$ cat config.mk
export PLATFORM = ihp-sg13g2
export DESIGN_NAME = generador_direcciones_imagen
export DESIGN_NICKNAME = d
export VERILOG_FILES = /design/src/rtl/generador_direcciones_imagen.sv
export SDC_FILE = /design/constraint.sdc
export NUM_CORES = 1
export LEC_CHECK = 0
export ABC_CLOCK_PERIOD_IN_PS = 1600
export BUFFER_PORTS_ARGS = -buffer_cell sg13g2_buf_2
export CAP_MARGIN = 25
export CORE_ASPECT_RATIO = 1.4
export CORE_MARGIN = 20
export CORE_UTILIZATION = 55
export CTS_CLUSTER_SIZE = 4
export DETAILED_ROUTE_END_ITERATION = 10
export PLACE_DENSITY = 0.78
export SETUP_SLACK_MARGIN = 0.2
export SYNTH_ARGS = -nofsm -noshare
export SYNTH_HDL_FRONTEND = slang
export SYNTH_SLANG_ARGS = --single-unit
$ cat constraint.sdc
create_clock -name clk -period 1.6 [get_ports clk]
set_input_delay 0.08 -clock clk [delete_from_list [all_inputs] [get_ports clk]]
set_output_delay 0.08 -clock clk [all_outputs]
set_load 0.005 [all_outputs]
$ cat src/rtl/generador_direcciones_imagen.sv
// generador_direcciones_imagen
// 2-D read-address generator for the image memory. It walks FILAS rows of
// PALABRAS_POR_FILA consecutive words. Row bases are PASO_FILA words apart,
// and the walk starts at DIRECCION_BASE. All address arithmetic wraps
// modulo 2^BITS_DIRECCION.
//
// Optional feature macro: CONTINUO_EN
//   defined   : after the last word of a frame is accepted, the next frame
//               starts immediately (back-to-back frames, no iniciar needed).
//   undefined : the block returns to REPOSO after the last word.
//
// The address is held in its own register and updated incrementally
// (+1 within a row, base_fila + PASO_FILA on a row change). This keeps the
// output free of the base+column adder.
module generador_direcciones_imagen #(
    parameter int BITS_DIRECCION    = 11,
    parameter int DIRECCION_BASE    = 0,
    parameter int PALABRAS_POR_FILA = 16,
    parameter int PASO_FILA         = 16,
    parameter int FILAS             = 128,
    parameter int BITS_FILA         = 7,
    parameter int BITS_COLUMNA      = 4
) (
    input  logic                      clk,
    input  logic                      reset,
    input  logic                      iniciar,
    input  logic                      avanzar,
    input  logic                      abortar,
    output logic [BITS_DIRECCION-1:0] direccion,
    output logic                      valida,
    output logic                      ultima_columna,
    output logic                      ultima_direccion,
    output logic [BITS_FILA-1:0]      fila_actual
);

    localparam logic [BITS_DIRECCION-1:0] BASE_INI  = BITS_DIRECCION'(DIRECCION_BASE);
    localparam logic [BITS_DIRECCION-1:0] PASO      = BITS_DIRECCION'(PASO_FILA);
    localparam logic [BITS_DIRECCION-1:0] DIR_UNO   = BITS_DIRECCION'(1);
    localparam logic [BITS_COLUMNA-1:0]   COL_MAX   = BITS_COLUMNA'(PALABRAS_POR_FILA - 1);
    localparam logic [BITS_COLUMNA-1:0]   COL_CERO  = BITS_COLUMNA'(0);
    localparam logic [BITS_COLUMNA-1:0]   COL_UNO   = BITS_COLUMNA'(1);
    localparam logic [BITS_FILA-1:0]      FILA_MAX  = BITS_FILA'(FILAS - 1);
    localparam logic [BITS_FILA-1:0]      FILA_CERO = BITS_FILA'(0);
    localparam logic [BITS_FILA-1:0]      FILA_UNO  = BITS_FILA'(1);

    typedef enum logic [0:0] {
        REPOSO    = 1'b0,
        RECORRIDO = 1'b1
    } estado_t;

    estado_t                   estado_q,    estado_d;
    logic [BITS_COLUMNA-1:0]   columna_q,   columna_d;
    logic [BITS_FILA-1:0]      fila_q,      fila_d;
    logic [BITS_DIRECCION-1:0] base_fila_q, base_fila_d;
    logic [BITS_DIRECCION-1:0] direccion_q, direccion_d;

    // State and address registers; an asynchronous reset returns everything to the frame start.
    always_ff @(posedge clk or negedge reset) begin
        if (!reset) begin
            estado_q    <= REPOSO;
            columna_q   <= COL_CERO;
            fila_q      <= FILA_CERO;
            base_fila_q <= BASE_INI;
            direccion_q <= BASE_INI;
        end else begin
            estado_q    <= estado_d;
            columna_q   <= columna_d;
            fila_q      <= fila_d;
            base_fila_q <= base_fila_d;
            direccion_q <= direccion_d;
        end
    end

    // Next-state logic: abortar wins over everything. Otherwise, step column, row or frame on each accepted address.
    always_comb begin
        estado_d    = estado_q;
        columna_d   = columna_q;
        fila_d      = fila_q;
        base_fila_d = base_fila_q;
        direccion_d = direccion_q;
        if (abortar) begin
            estado_d    = REPOSO;
            columna_d   = COL_CERO;
            fila_d      = FILA_CERO;
            base_fila_d = BASE_INI;
            direccion_d = BASE_INI;
        end else begin
            case (estado_q)
                REPOSO: begin
                    // Counters already sit at frame-start values in REPOSO.
                    if (iniciar) begin
                        estado_d = RECORRIDO;
                    end else begin
                        estado_d = REPOSO;
                    end
                end
                RECORRIDO: begin
                    if (avanzar) begin
                        if (columna_q != COL_MAX) begin
                            columna_d   = columna_q + COL_UNO;
                            direccion_d = direccion_q + DIR_UNO;
                        end else if (fila_q != FILA_MAX) begin
                            columna_d   = COL_CERO;
                            fila_d      = fila_q + FILA_UNO;
                            base_fila_d = base_fila_q + PASO;
                            direccion_d = base_fila_q + PASO;
                        end else begin
`ifdef CONTINUO_EN
                            estado_d    = RECORRIDO;
`else
                            estado_d    = REPOSO;
`endif
                            columna_d   = COL_CERO;
                            fila_d      = FILA_CERO;
                            base_fila_d = BASE_INI;
                            direccion_d = BASE_INI;
                        end
                    end else begin
                        estado_d = RECORRIDO;
                    end
                end
                default: begin
                    estado_d    = REPOSO;
                    columna_d   = COL_CERO;
                    fila_d      = FILA_CERO;
                    base_fila_d = BASE_INI;
                    direccion_d = BASE_INI;
                end
            endcase
        end
    end

    // Output decode of registered state. The last-word flags are forced low outside a frame.
    always_comb begin
        direccion        = direccion_q;
        fila_actual      = fila_q;
        valida           = (estado_q == RECORRIDO);
        ultima_columna   = (estado_q == RECORRIDO) && (columna_q == COL_MAX);
        ultima_direccion = (estado_q == RECORRIDO) && (columna_q == COL_MAX) && (fila_q == FILA_MAX);
    end

endmodule

==> results of run 1 <==
metal layers:
| layer | share of wire | wire (um) | GRT usage |
|---|---|---|---|
| Metal3 | 0.42 | 3000 | 0.0992 |
| Metal2 | 0.49 | 3470 | 0.206 |
| Metal5 | 0 | 0 | 0 |
| Metal4 | 0.092 | 652 | 0 |
layout make-up:
cell class / count / area (um^2) / area share
Clock buffer: 9 / 131 / 0.0331
Clock inverter: 6 / 32.7 / 0.00827
Inverter: 6 / 32.7 / 0.00827
Multi-Input combinational cell: 168 / 1730 / 0.439
Sequential cell: 34 / 1670 / 0.422
Timing Repair Buffer: 42 / 352 / 0.0892
flip-flops by register name, summed over array words and instances (netlist names):
signal / cells
columna_q: 4
valida: 1
fila_actual: 7
direccion: 11
base_fila_q: 11
worst register-to-register path, stage by stage (launching register included):
cell             delay, ns
sg13g2_dfrbpq_1       0.25
sg13g2_and4_1         0.28
sg13g2_buf_1          0.21
sg13g2_nand4_1        0.17
sg13g2_xor2_1         0.12
sg13g2_nor2_1         0.06
cells in the mapped netlist, types with 4 or more instances:
library cell,number,area share
sg13g2_or3_1,7,0.025
sg13g2_o21ai_1,17,0.043
sg13g2_nand2b_1,5,0.013
sg13g2_nand4_1,15,0.046
sg13g2_and4_1,5,0.020
sg13g2_nand2_1,21,0.043
sg13g2_inv_1,6,0.0092
sg13g2_nand3b_1,5,0.018
sg13g2_a21oi_1,11,0.028
sg13g2_nor2_1,15,0.031
sg13g2_a221oi_1,4,0.016
sg13g2_xor2_1,8,0.033
sg13g2_dfrbpq_1,34,0.47
sg13g2_nor4_1,6,0.018
sg13g2_buf_2,7,0.018
sg13g2_nand3_1,10,0.025
sg13g2_and2_1,10,0.025
through the flow:
| stage | util | worst slack, ns | hold slack [ns] | std cells | total power [W] |
|---|---|---|---|---|---|
| global placement | 0.616 | 0.470 | 0.259 | 250 | 0.00123 |
| global route | 0.643 | 0.295 | 0.0274 | 265 | 0.00170 |
| detailed placement | 0.616 | 0.413 | 0.272 | 250 | 0.00123 |
| finish | 0.643 | 0.392 | 0.0375 | 265 | 0.00164 |
| floorplan | - | 0.623 | 0.177 | 220 | 0.00120 |
| CTS | 0.643 | 0.366 | 0.0295 | 265 | 0.00165 |
final timing paths:
| path | startpoint | endpoint | slack [ns] | cells past startpoint |
|---|---|---|---|---|
| setup / recovery | columna_q[3]$_DFFE_PN0P_ | fila_actual[2]$_DFFE_PN0P_ | 0.39 | 5 |
| hold / removal | abortar | columna_q[2]$_DFFE_PN0P_ | 0.04 | 2 |
| setup reg to reg | columna_q[3]$_DFFE_PN0P_ | fila_actual[2]$_DFFE_PN0P_ | 0.39 | 5 |
| hold reg to reg | base_fila_q[3]$_DFFE_PN0P_ | base_fila_q[3]$_DFFE_PN0P_ | 0.28 | 1 |
| max in group asynchronous | reset | base_fila_q[2]$_DFFE_PN0P_ | 1.01 | 3 |
| min in group asynchronous | reset | base_fila_q[8]$_DFFE_PN0P_ | 0.06 | 1 |
logic make-up after synthesis:
group                     share of synthesized area
buffers and inverters                        0.0458
DFF                                           0.467
muxes                                        0.0102
and+or+nand+nor                               0.316
AOI/OAI and AO/OA                             0.116
xor gates and xnor gates                     0.0448
where the power goes:
part | switching (W) | internal (W)
clock | 0.000206 | 0.000217
combinational | 0.0000390 | 0.0000173
sequential | 0.00000623 | 0.00115
==> summary.md, run 1 <==
| Metric | Value |
|---|---|
| Die X | `108 um` |
| CP Buf/Inv Count | `1` |
| Effective utilization at floorplan | `0.580` |
| Area added between synthesis and finish | `10.8%` |
| Most common cell after layout, fill and taps aside | `sg13g2_dfrbpq_1` |
| Library cells used by synthesis | `33` |
| Unrepaired setup endpoints after global routing | `false` |
| Capturing element type of the critical path | `flop` |
| Overflow left after global routing | `0` |
| Most used cells in the layout excluding fill and tap cells | `sg13g2_dfrbpq_1, sg13g2_buf_2, sg13g2_nand2_1, sg13g2_o21ai_1, sg13g2_buf_1` |
| Worst vdd rail ir drop | `0.00644 V` |
| Final antenna-violating net count | `0` |
| Pins over their fanout limit | `0` |
| Power per cell area | `415 nW/um^2` |
| Number of diodes | `0` |
| Cell area after technology mapping | `3560 um^2` |
| #FFs+latches synth | `34` |
| Family of cells with the greatest summed delay on the critical path | `simple AND/OR/NAND/NOR gates` |
| Count of TritonRoute iterations in the first routing pass | `4` |
| Setup Total Neg Slack | `0 ns` |
| Initial antenna violation count | `0` |
| Overall via count from detail_route | `1836` |
| Final setup violation count | `0` |
| Buffers from clock root to sink, at most | `2` |
| Part of the cycle the worst path needs | `0.755` |
| CTS HTree Levels | `3` |
| CTS Sinks | `34` |
| Hold violation total from the final report | `0` |
| Post-CTS setup buffer count | `0` |
| Clock transition at the registers of the reported paths | `0.04 ns` |
| Arr. time, crit path | `1.31 ns` |
| # port buffers | `25` |
| Instance area at placement | `3780 um^2` |
| Worst-path cell with the longest stage delay | `sg13g2_and4_1` |
| Number of max-slew violations in the final report | `0` |
| Max cap viols | `0` |
| Final cell area excluding filler cells | `3950 um^2` |
| Post-synthesis sequential area ratio | `0.467` |
| Clock network latency to the later pin of the worst-skew pair | `0.22 ns` |
| GRT Util Overall | `0.0720` |
| Fraction of final layout cells with drive strength greater than 1 | `0.162` |
| Rel. slew slack | `0.889` |
| Leakage dissipation | `149 nW` |
| Routability-driven placement congestion ratio | `0.509` |
| Number of fill cells in the layout | `341` |
| Global-route wire length before repair | `11300 um` |
| DP Wirelength | `5350 um` |
| Peak clock frequency supported by timing | `828 MHz` |
| Worst hold-check path type | `input port to flop` |
| Cells after synthesis | `220` |
| Result of the run | `finished clean` |
| Number of buffers inserted by hold repair at cts | `0` |
| Largest net degree at the start of global routing | `9` |
| Floorplan die area | `14600 um^2` |
| Via count of the first global-routing pass | `1747` |
| Min Clock Period, post-route | `1.21 ns` |
| Routed wire length per instance | `26.9 um` |
| Remaining DRCs | `0` |
| Routed wire length | `7120 um` |
| Slowest cell delay on critical path | `0.28 ns` |
| Final Skew | `0.00479 ns` |
| Yosys warnings | `1` |
| Clock tree from TritonCTS | `built` |
| Vertical extent of the die | `135 um` |
| Data required time at the worst endpoint | `1.70 ns` |
| Number of DRC markers after the initial detailed-route iteration | `135` |
| Average cell area after synthesis | `16.2 um^2` |
| Largest driver fanout on the critical path | `7` |
| Placeable Area | `6140 um^2` |
| Synthesized net count | `225` |
| Critical path class | `flop to flop` |
| Flip-flop cell with the highest count after synthesis | `sg13g2_dfrbpq_1` |
| Ordered cell list for the critical path | `and4_1, buf_1, nand4_1, xor2_1, nor2_1` |
| Number of nets in the layout | `266` |
| Average vias per placed instance | `6.93` |
| Cts bufs inserted | `9` |
| Tap Count | `0` |
| Slew @ Worst Pin | `0.279 ns` |
| CP Launch Type | `flop` |
| Buffer cell driving the clock tree root | `sg13g2_buf_4` |
| Row Count | `24` |
| Number of resized instances in the post-cts repair step | `0` |
| Number of I/O pins | `26` |
(Power assumes the default switching activity.)
==> inputs of run 2 (changes only) <==
Settings changed: ABC_CLOCK_PERIOD_IN_PS 1600 to 970, CORE_UTILIZATION 55 to 52, PLACE_DENSITY 0.78 to 0.77.
Clock period 1.6 ns to 0.97 ns, I/O delays scaled along.
==> summary.md, run 2 (synthesis results as in run 1) <==
| Metric | Value |
|---|---|
| Result of the run | `finished, violations left` |
| Violations in the final reports | `negative setup slack` |
| Portion of total power attributed to the clock network | `0.264` |
| Switching component of the power | `0.000459 W` |
| Overall via count from detail_route | `2058` |
| Number of I/O pins | `26` |
| Effective utilization at floorplan | `0.542` |
| Worst-path cell with the longest stage delay | `sg13g2_and4_2` |
| Part of the cycle the worst path needs | `1.04` |
| Largest driver fanout on the critical path | `4` |
| Pint | `0.00234 W` |
| GRT Util Overall | `0.0731` |
| Worst reg2reg startpoint | `columna_q[3]$_DFFE_PN0P_` |
| Number of nets in the layout | `331` |
| Worst slack after detailed placement | `-0.0528 ns` |
| Area taken by flip-flops and latches | `1690 um^2` |
| Buffer cell driving the clock tree root | `sg13g2_buf_4` |
| Cts bufs inserted | `9` |
| Floorplan die area | `15200 um^2` |
| Overflow left after global routing | `0` |
| Slew @ Worst Pin | `0.250 ns` |
| Row Count | `25` |
| Number of fill cells in the layout | `313` |
| Placeable Area | `6580 um^2` |
| Peak clock frequency supported by timing | `993 MHz` |
| Final antenna-violating net count | `0` |
| Count of TritonRoute iterations in the first routing pass | `4` |
| Family of cells with the greatest summed delay on the critical path | `simple AND/OR/NAND/NOR gates` |
| Routability-driven placement congestion ratio | `0.506` |
| Reg2Reg Setup Slack | `-0.03 ns` |
| Area added between synthesis and finish | `33.6%` |
| Routed wire length | `8110 um` |
| CP Launch Type | `flop` |
| Tap Count | `0` |
| # port buffers | `25` |
| Ordered cell list for the critical path | `and4_2, and2_1, and2_1, buf_2` |
| Most used cells in the layout excluding fill and tap cells | `sg13g2_buf_1, sg13g2_buf_2, sg13g2_dfrbpq_1, sg13g2_nand2_1, sg13g2_o21ai_1` |
| Worst vdd rail ir drop | `0.00554 V` |
| Initial antenna violation count | `0` |
| Hold violation total from the final report | `0` |
| Combinational group share of total power | `0.052` |
| Number of DRC markers after the initial detailed-route iteration | `151` |
| CP Buf/Inv Count | `1` |
| Fraction of final layout cells with drive strength greater than 1 | `0.308` |
| Buffers from clock root to sink, at most | `2` |
| CTS HTree Levels | `3` |
| Switching share of total power | `0.164` |
| Via count of the first global-routing pass | `1988` |
| Sequential power share | `0.683` |
| Clock transition at the registers of the reported paths | `0.04 ns` |
| Unrepaired setup endpoints after global routing | `true` |
| Critical path class | `flop to output pin` |
| Max cap viols | `0` |
| Clock network latency to the later pin of the worst-skew pair | `0.23 ns` |
| Largest net degree at the start of global routing | `9` |
| Data required time at the worst endpoint | `0.92 ns` |
| Worst hold-check path type | `input port to async pin` |
| Min Clock Period, post-route | `1.01 ns` |
| Die X | `110 um` |
| DP Wirelength | `5730 um` |
| Final Skew | `0.00756 ns` |
| Average vias per placed instance | `6.22` |
| Clock tree from TritonCTS | `built` |
| Min setup slack post-route | `-0.0373 ns` |
| Number of max-slew violations in the final report | `0` |
| Number of diodes | `0` |
| Most prevalent standard cell on the critical path | `sg13g2_and2_1` |
| Vertical extent of the die | `138 um` |
| Global-route wire length before repair | `12300 um` |
| Power consumption | `0.00280 W` |
| CTS Sinks | `34` |
| Slowest cell delay on critical path | `0.24 ns` |
| Pins over their fanout limit | `0` |
| Remaining DRCs | `0` |
| Cell count of the worst reg-to-reg path | `5` |
| Final setup violation count | `10` |
| Routed wire length per instance | `24.5 um` |
| Leakage dissipation | `144 nW` |
| Most common cell after layout, fill and taps aside | `sg13g2_buf_1` |
| Power per cell area | `588 nW/um^2` |
| Combined area of the multi-input logic cells | `1830 um^2` |
| Arr. time, crit path | `0.96 ns` |
| Rel. slew slack | `0.900` |
| Endpoint of the worst-slack reg-to-reg timing path | `fila_actual[6]$_DFFE_PN0P_` |
| Capturing element type of the critical path | `output pin` |
## run 2: cell types whose count changed in the layout (fill, tap and decap cells not counted), sizes merged
cell / delta
dlygate4sd3: +1
buf: +65
## run 2: final cells by class
type                            instances  share of cell area
Clock inverter                          6             0.00686
Inverter                                6             0.00686
Multi-Input combinational cell        168               0.384
Sequential cell                        34               0.356
Timing Repair Buffer                  107               0.218
Clock buffer                           10              0.0290
## run 2: repair_timing
item                       CTS  global route
setup endpoints to repair   34            36
resized for setup           20            21
pin swaps                   13            11
gates cloned                 0             0
hold buffers                 1             0
hold endpoints to repair     1             0
setup buffers               13             5
## run 2: metrics by stage
stage                      util   TNS, ns  hold slack (ns)  area (um^2)  instances
final                     0.724    -0.165            0.146         4760        331
after CTS                 0.695  -0.00319            0.134         4570        326
after global placement    0.635   -0.0775            0.233         4180        296
after global routing      0.724     -1.32            0.143         4760        331
after detailed placement  0.635   -0.0986            0.233         4180        296
after floorplan               -         0            0.146         3680        220
## run 2: worst max-delay path by stage
stage                                         from                         to  slack, ns  cells after the start
after floorplan                   valida$_DFF_PN0_  direccion[10]$_DFFE_PN0P_       0.07                      4
after global placement            valida$_DFF_PN0_   direccion[7]$_DFFE_PN0P_      -0.04                      5
after detailed placement          valida$_DFF_PN0_   direccion[7]$_DFFE_PN0P_      -0.05                      5
after CTS                 direccion[7]$_DFFE_PN0P_  direccion[10]$_DFFE_PN0P_     -0.002                      4
after global routing      columna_q[0]$_DFFE_PN0P_           ultima_direccion      -0.09                      4
final                     columna_q[3]$_DFFE_PN0P_           ultima_direccion      -0.04                      4
## run 2: metal layers
metal	wire length [um]	GRT usage	vias up
Metal1	-	-	1045
Metal2	4580	0.207	933
Metal3	3040	0.0983	80
Metal4	483	0.00126	0
Metal5	0	0	-
## run 2: power by group through the flow
| stage | Clock, W | Combinational (W) | Sequential [W] |
|---|---|---|---|
| after detailed placement | 0 | 0.000110 | 0.00194 |
| after global routing | 0.000816 | 0.000159 | 0.00191 |
| after CTS | 0.000735 | 0.000120 | 0.00191 |
| after global placement | 0 | 0.000108 | 0.00194 |
| final | 0.000740 | 0.000147 | 0.00191 |
| after floorplan | 0 | 0.0000588 | 0.00194 |
==> inputs of run 3 (changes only) <==
Settings changed: PLACE_DENSITY 0.77 to 0.73, TNS_END_PERCENT from default to 100.
==> summary.md, run 3 (synthesis results as in run 1) <==
| Metric | Value |
|---|---|
| Result of the run | `finished, violations left` |
| Violations in the final reports | `negative setup slack` |
| Power per cell area | `565 nW/um^2` |
| Final Skew | `0.00512 ns` |
| Buffer cell driving the clock tree root | `sg13g2_buf_4` |
| Fraction of final layout cells with drive strength greater than 1 | `0.300` |
| Peak clock frequency supported by timing | `895 MHz` |
| Final setup violation count | `32` |
| Largest driver fanout on the critical path | `6` |
| Cts bufs inserted | `9` |
| Largest net degree at the start of global routing | `9` |
| # port buffers | `25` |
| Smallest hold slack | `0.0533 ns` |
| Worst vdd rail ir drop | `0.00798 V` |
| Final antenna-violating net count | `0` |
| Pint | `0.00234 W` |
| Arr. time, crit path | `1.21 ns` |
| Count of TritonRoute iterations in the first routing pass | `4` |
| Number of fill cells in the layout | `294` |
| Initial antenna violation count | `0` |
| Worst hold-check path type | `input port to async pin` |
| Routability-driven placement congestion ratio | `0.492` |
| Hold violation total from the final report | `0` |
| Number of DRC markers after the initial detailed-route iteration | `176` |
| Number of diodes | `0` |
| GRT Util Overall | `0.0766` |
| Unrepaired setup endpoints after global routing | `true` |
| Critical path class | `flop to flop` |
| Average vias per placed instance | `6.30` |
| Area added between synthesis and finish | `37.5%` |
| Vertical extent of the die | `138 um` |
| Clock network latency to the later pin of the worst-skew pair | `0.22 ns` |
| DP Wirelength | `5910 um` |
| Row Count | `25` |
| Overflow left after global routing | `0` |
| Floorplan die area | `15200 um^2` |
| Placeable Area | `6580 um^2` |
| Sequential power share | `0.691` |
| Clock tree from TritonCTS | `built` |
| Combinational group share of total power | `0.056` |
| Via count of the first global-routing pass | `1992` |
| CTS Sinks | `34` |
| Capturing element type of the critical path | `flop` |
| CTS HTree Levels | `3` |
| Power consumption | `0.00277 W` |
| Most used cells in the layout excluding fill and tap cells | `sg13g2_buf_1, sg13g2_buf_2, sg13g2_dfrbpq_1, sg13g2_o21ai_1, sg13g2_nand2_1` |
| Die X | `110 um` |
| Switching share of total power | `0.154` |
| Switching component of the power | `0.000425 W` |
| Remaining DRCs | `0` |
| Routed wire length per instance | `24.5 um` |
| Pins over their fanout limit | `0` |
| Rel. slew slack | `0.907` |
| Effective utilization at floorplan | `0.542` |
| Max cap viols | `0` |
| Slew @ Worst Pin | `0.234 ns` |
| Min setup slack post-route | `-0.147 ns` |
| Most common cell after layout, fill and taps aside | `sg13g2_buf_1` |
| Leakage dissipation | `140 nW` |
| Number of I/O pins | `26` |
| Buffers from clock root to sink, at most | `2` |
| Number of max-slew violations in the final report | `0` |
| Part of the cycle the worst path needs | `1.15` |
| Portion of total power attributed to the clock network | `0.253` |
| Tap Count | `0` |
| CP Launch Type | `flop` |
| Number of nets in the layout | `337` |
| Min Clock Period, post-route | `1.12 ns` |
| Global-route wire length before repair | `12900 um` |
| Overall via count from detail_route | `2122` |
| Data required time at the worst endpoint | `1.07 ns` |
| Routed wire length | `8270 um` |
| Clock transition at the registers of the reported paths | `0.04 ns` |
## run 3: changes by cell type in the layout (fill, tap and decap cells not counted), moves of 2 or more
| cell | delta |
|---|---|
| sg13g2_buf_1 | +9 |
| sg13g2_buf_16 | +2 |
| sg13g2_buf_2 | -5 |
| sg13g2_buf_4 | -4 |
| sg13g2_buf_8 | +4 |
| sg13g2_nand2_1 | -2 |
| sg13g2_nand2_2 | +2 |
## run 3: final cells by class
cell class	instances	area, um^2	area share
Timing Repair Buffer	113	1180	0.242
Clock buffer	10	138	0.0281
Sequential cell	34	1690	0.345
Inverter	6	32.7	0.00666
Clock inverter	6	32.7	0.00666
Multi-Input combinational cell	168	1820	0.372
## run 3: timing repair
| action | CTS | global route |
|---|---|---|
| endpoints found under the hold margin | 1 | 0 |
| gates resized for setup | 34 | 9 |
| hold buffers | 1 | 0 |
| pin swaps | 23 | 12 |
| setup buffers | 16 | 8 |
| endpoints found under the setup margin | 35 | 39 |
## run 3: power by group through the flow
stage	clock [W]	combinational [W]	sequential (W)
finish	0.000702	0.000154	0.00191
global route	0.000772	0.000167	0.00191
CTS	0.000717	0.000145	0.00191
detailed placement	0	0.000112	0.00193
global placement	0	0.000112	0.00193
floorplan	0	0.0000588	0.00194
## run 3: layer usage
layer | global-route usage | wire [um]
Metal3 | 0.105 | 3170
Metal5 | 0 | 0
Metal4 | 0.00345 | 583
Metal2 | 0.213 | 4510
## run 3: through the flow
step | instances | setup WS (ns) | utilization | TNS (ns) | cell area, um^2
finish | 337 | -0.147 | 0.745 | -2.63 | 4900
global route | 337 | -0.192 | 0.745 | -4.12 | 4900
CTS | 329 | -0.0900 | 0.732 | -1.27 | 4810
detailed placement | 296 | -0.0904 | 0.640 | -0.794 | 4210
global placement | 296 | -0.0721 | 0.640 | -0.644 | 4210
floorplan | 220 | 0.0664 | - | 0 | 3680
## run 3: path summary, 6_finish.rpt
| check | from | endpoint | slack [ns] | cells after the start |
|---|---|---|---|---|
| worst max register to register | columna_q[0]$_DFFE_PN0P_ | fila_actual[3]$_DFFE_PN0P_ | -0.15 | 8 |
| max in group asynchronous | reset | direccion[8]$_DFFE_PN0P_ | 0.61 | 2 |
| min in group clk | abortar | columna_q[0]$_DFFE_PN0P_ | 0.14 | 3 |
| worst min register to register | base_fila_q[1]$_DFFE_PN0P_ | base_fila_q[1]$_DFFE_PN0P_ | 0.28 | 1 |
| worst min-delay path | reset | base_fila_q[5]$_DFFE_PN0P_ | 0.05 | 1 |
| worst max-delay path | columna_q[0]$_DFFE_PN0P_ | fila_actual[3]$_DFFE_PN0P_ | -0.15 | 8 |
## run 3: worst max-delay path: stages, from the launching register on
cell and delay, ns:
sg13g2_dfrbpq_2 0.19, sg13g2_buf_2 0.08, sg13g2_and4_2 0.18, sg13g2_buf_2 0.09
sg13g2_a21oi_2 0.09, sg13g2_buf_8 0.10, sg13g2_buf_1 0.06, sg13g2_o21ai_1 0.10
sg13g2_a21oi_1 0.09
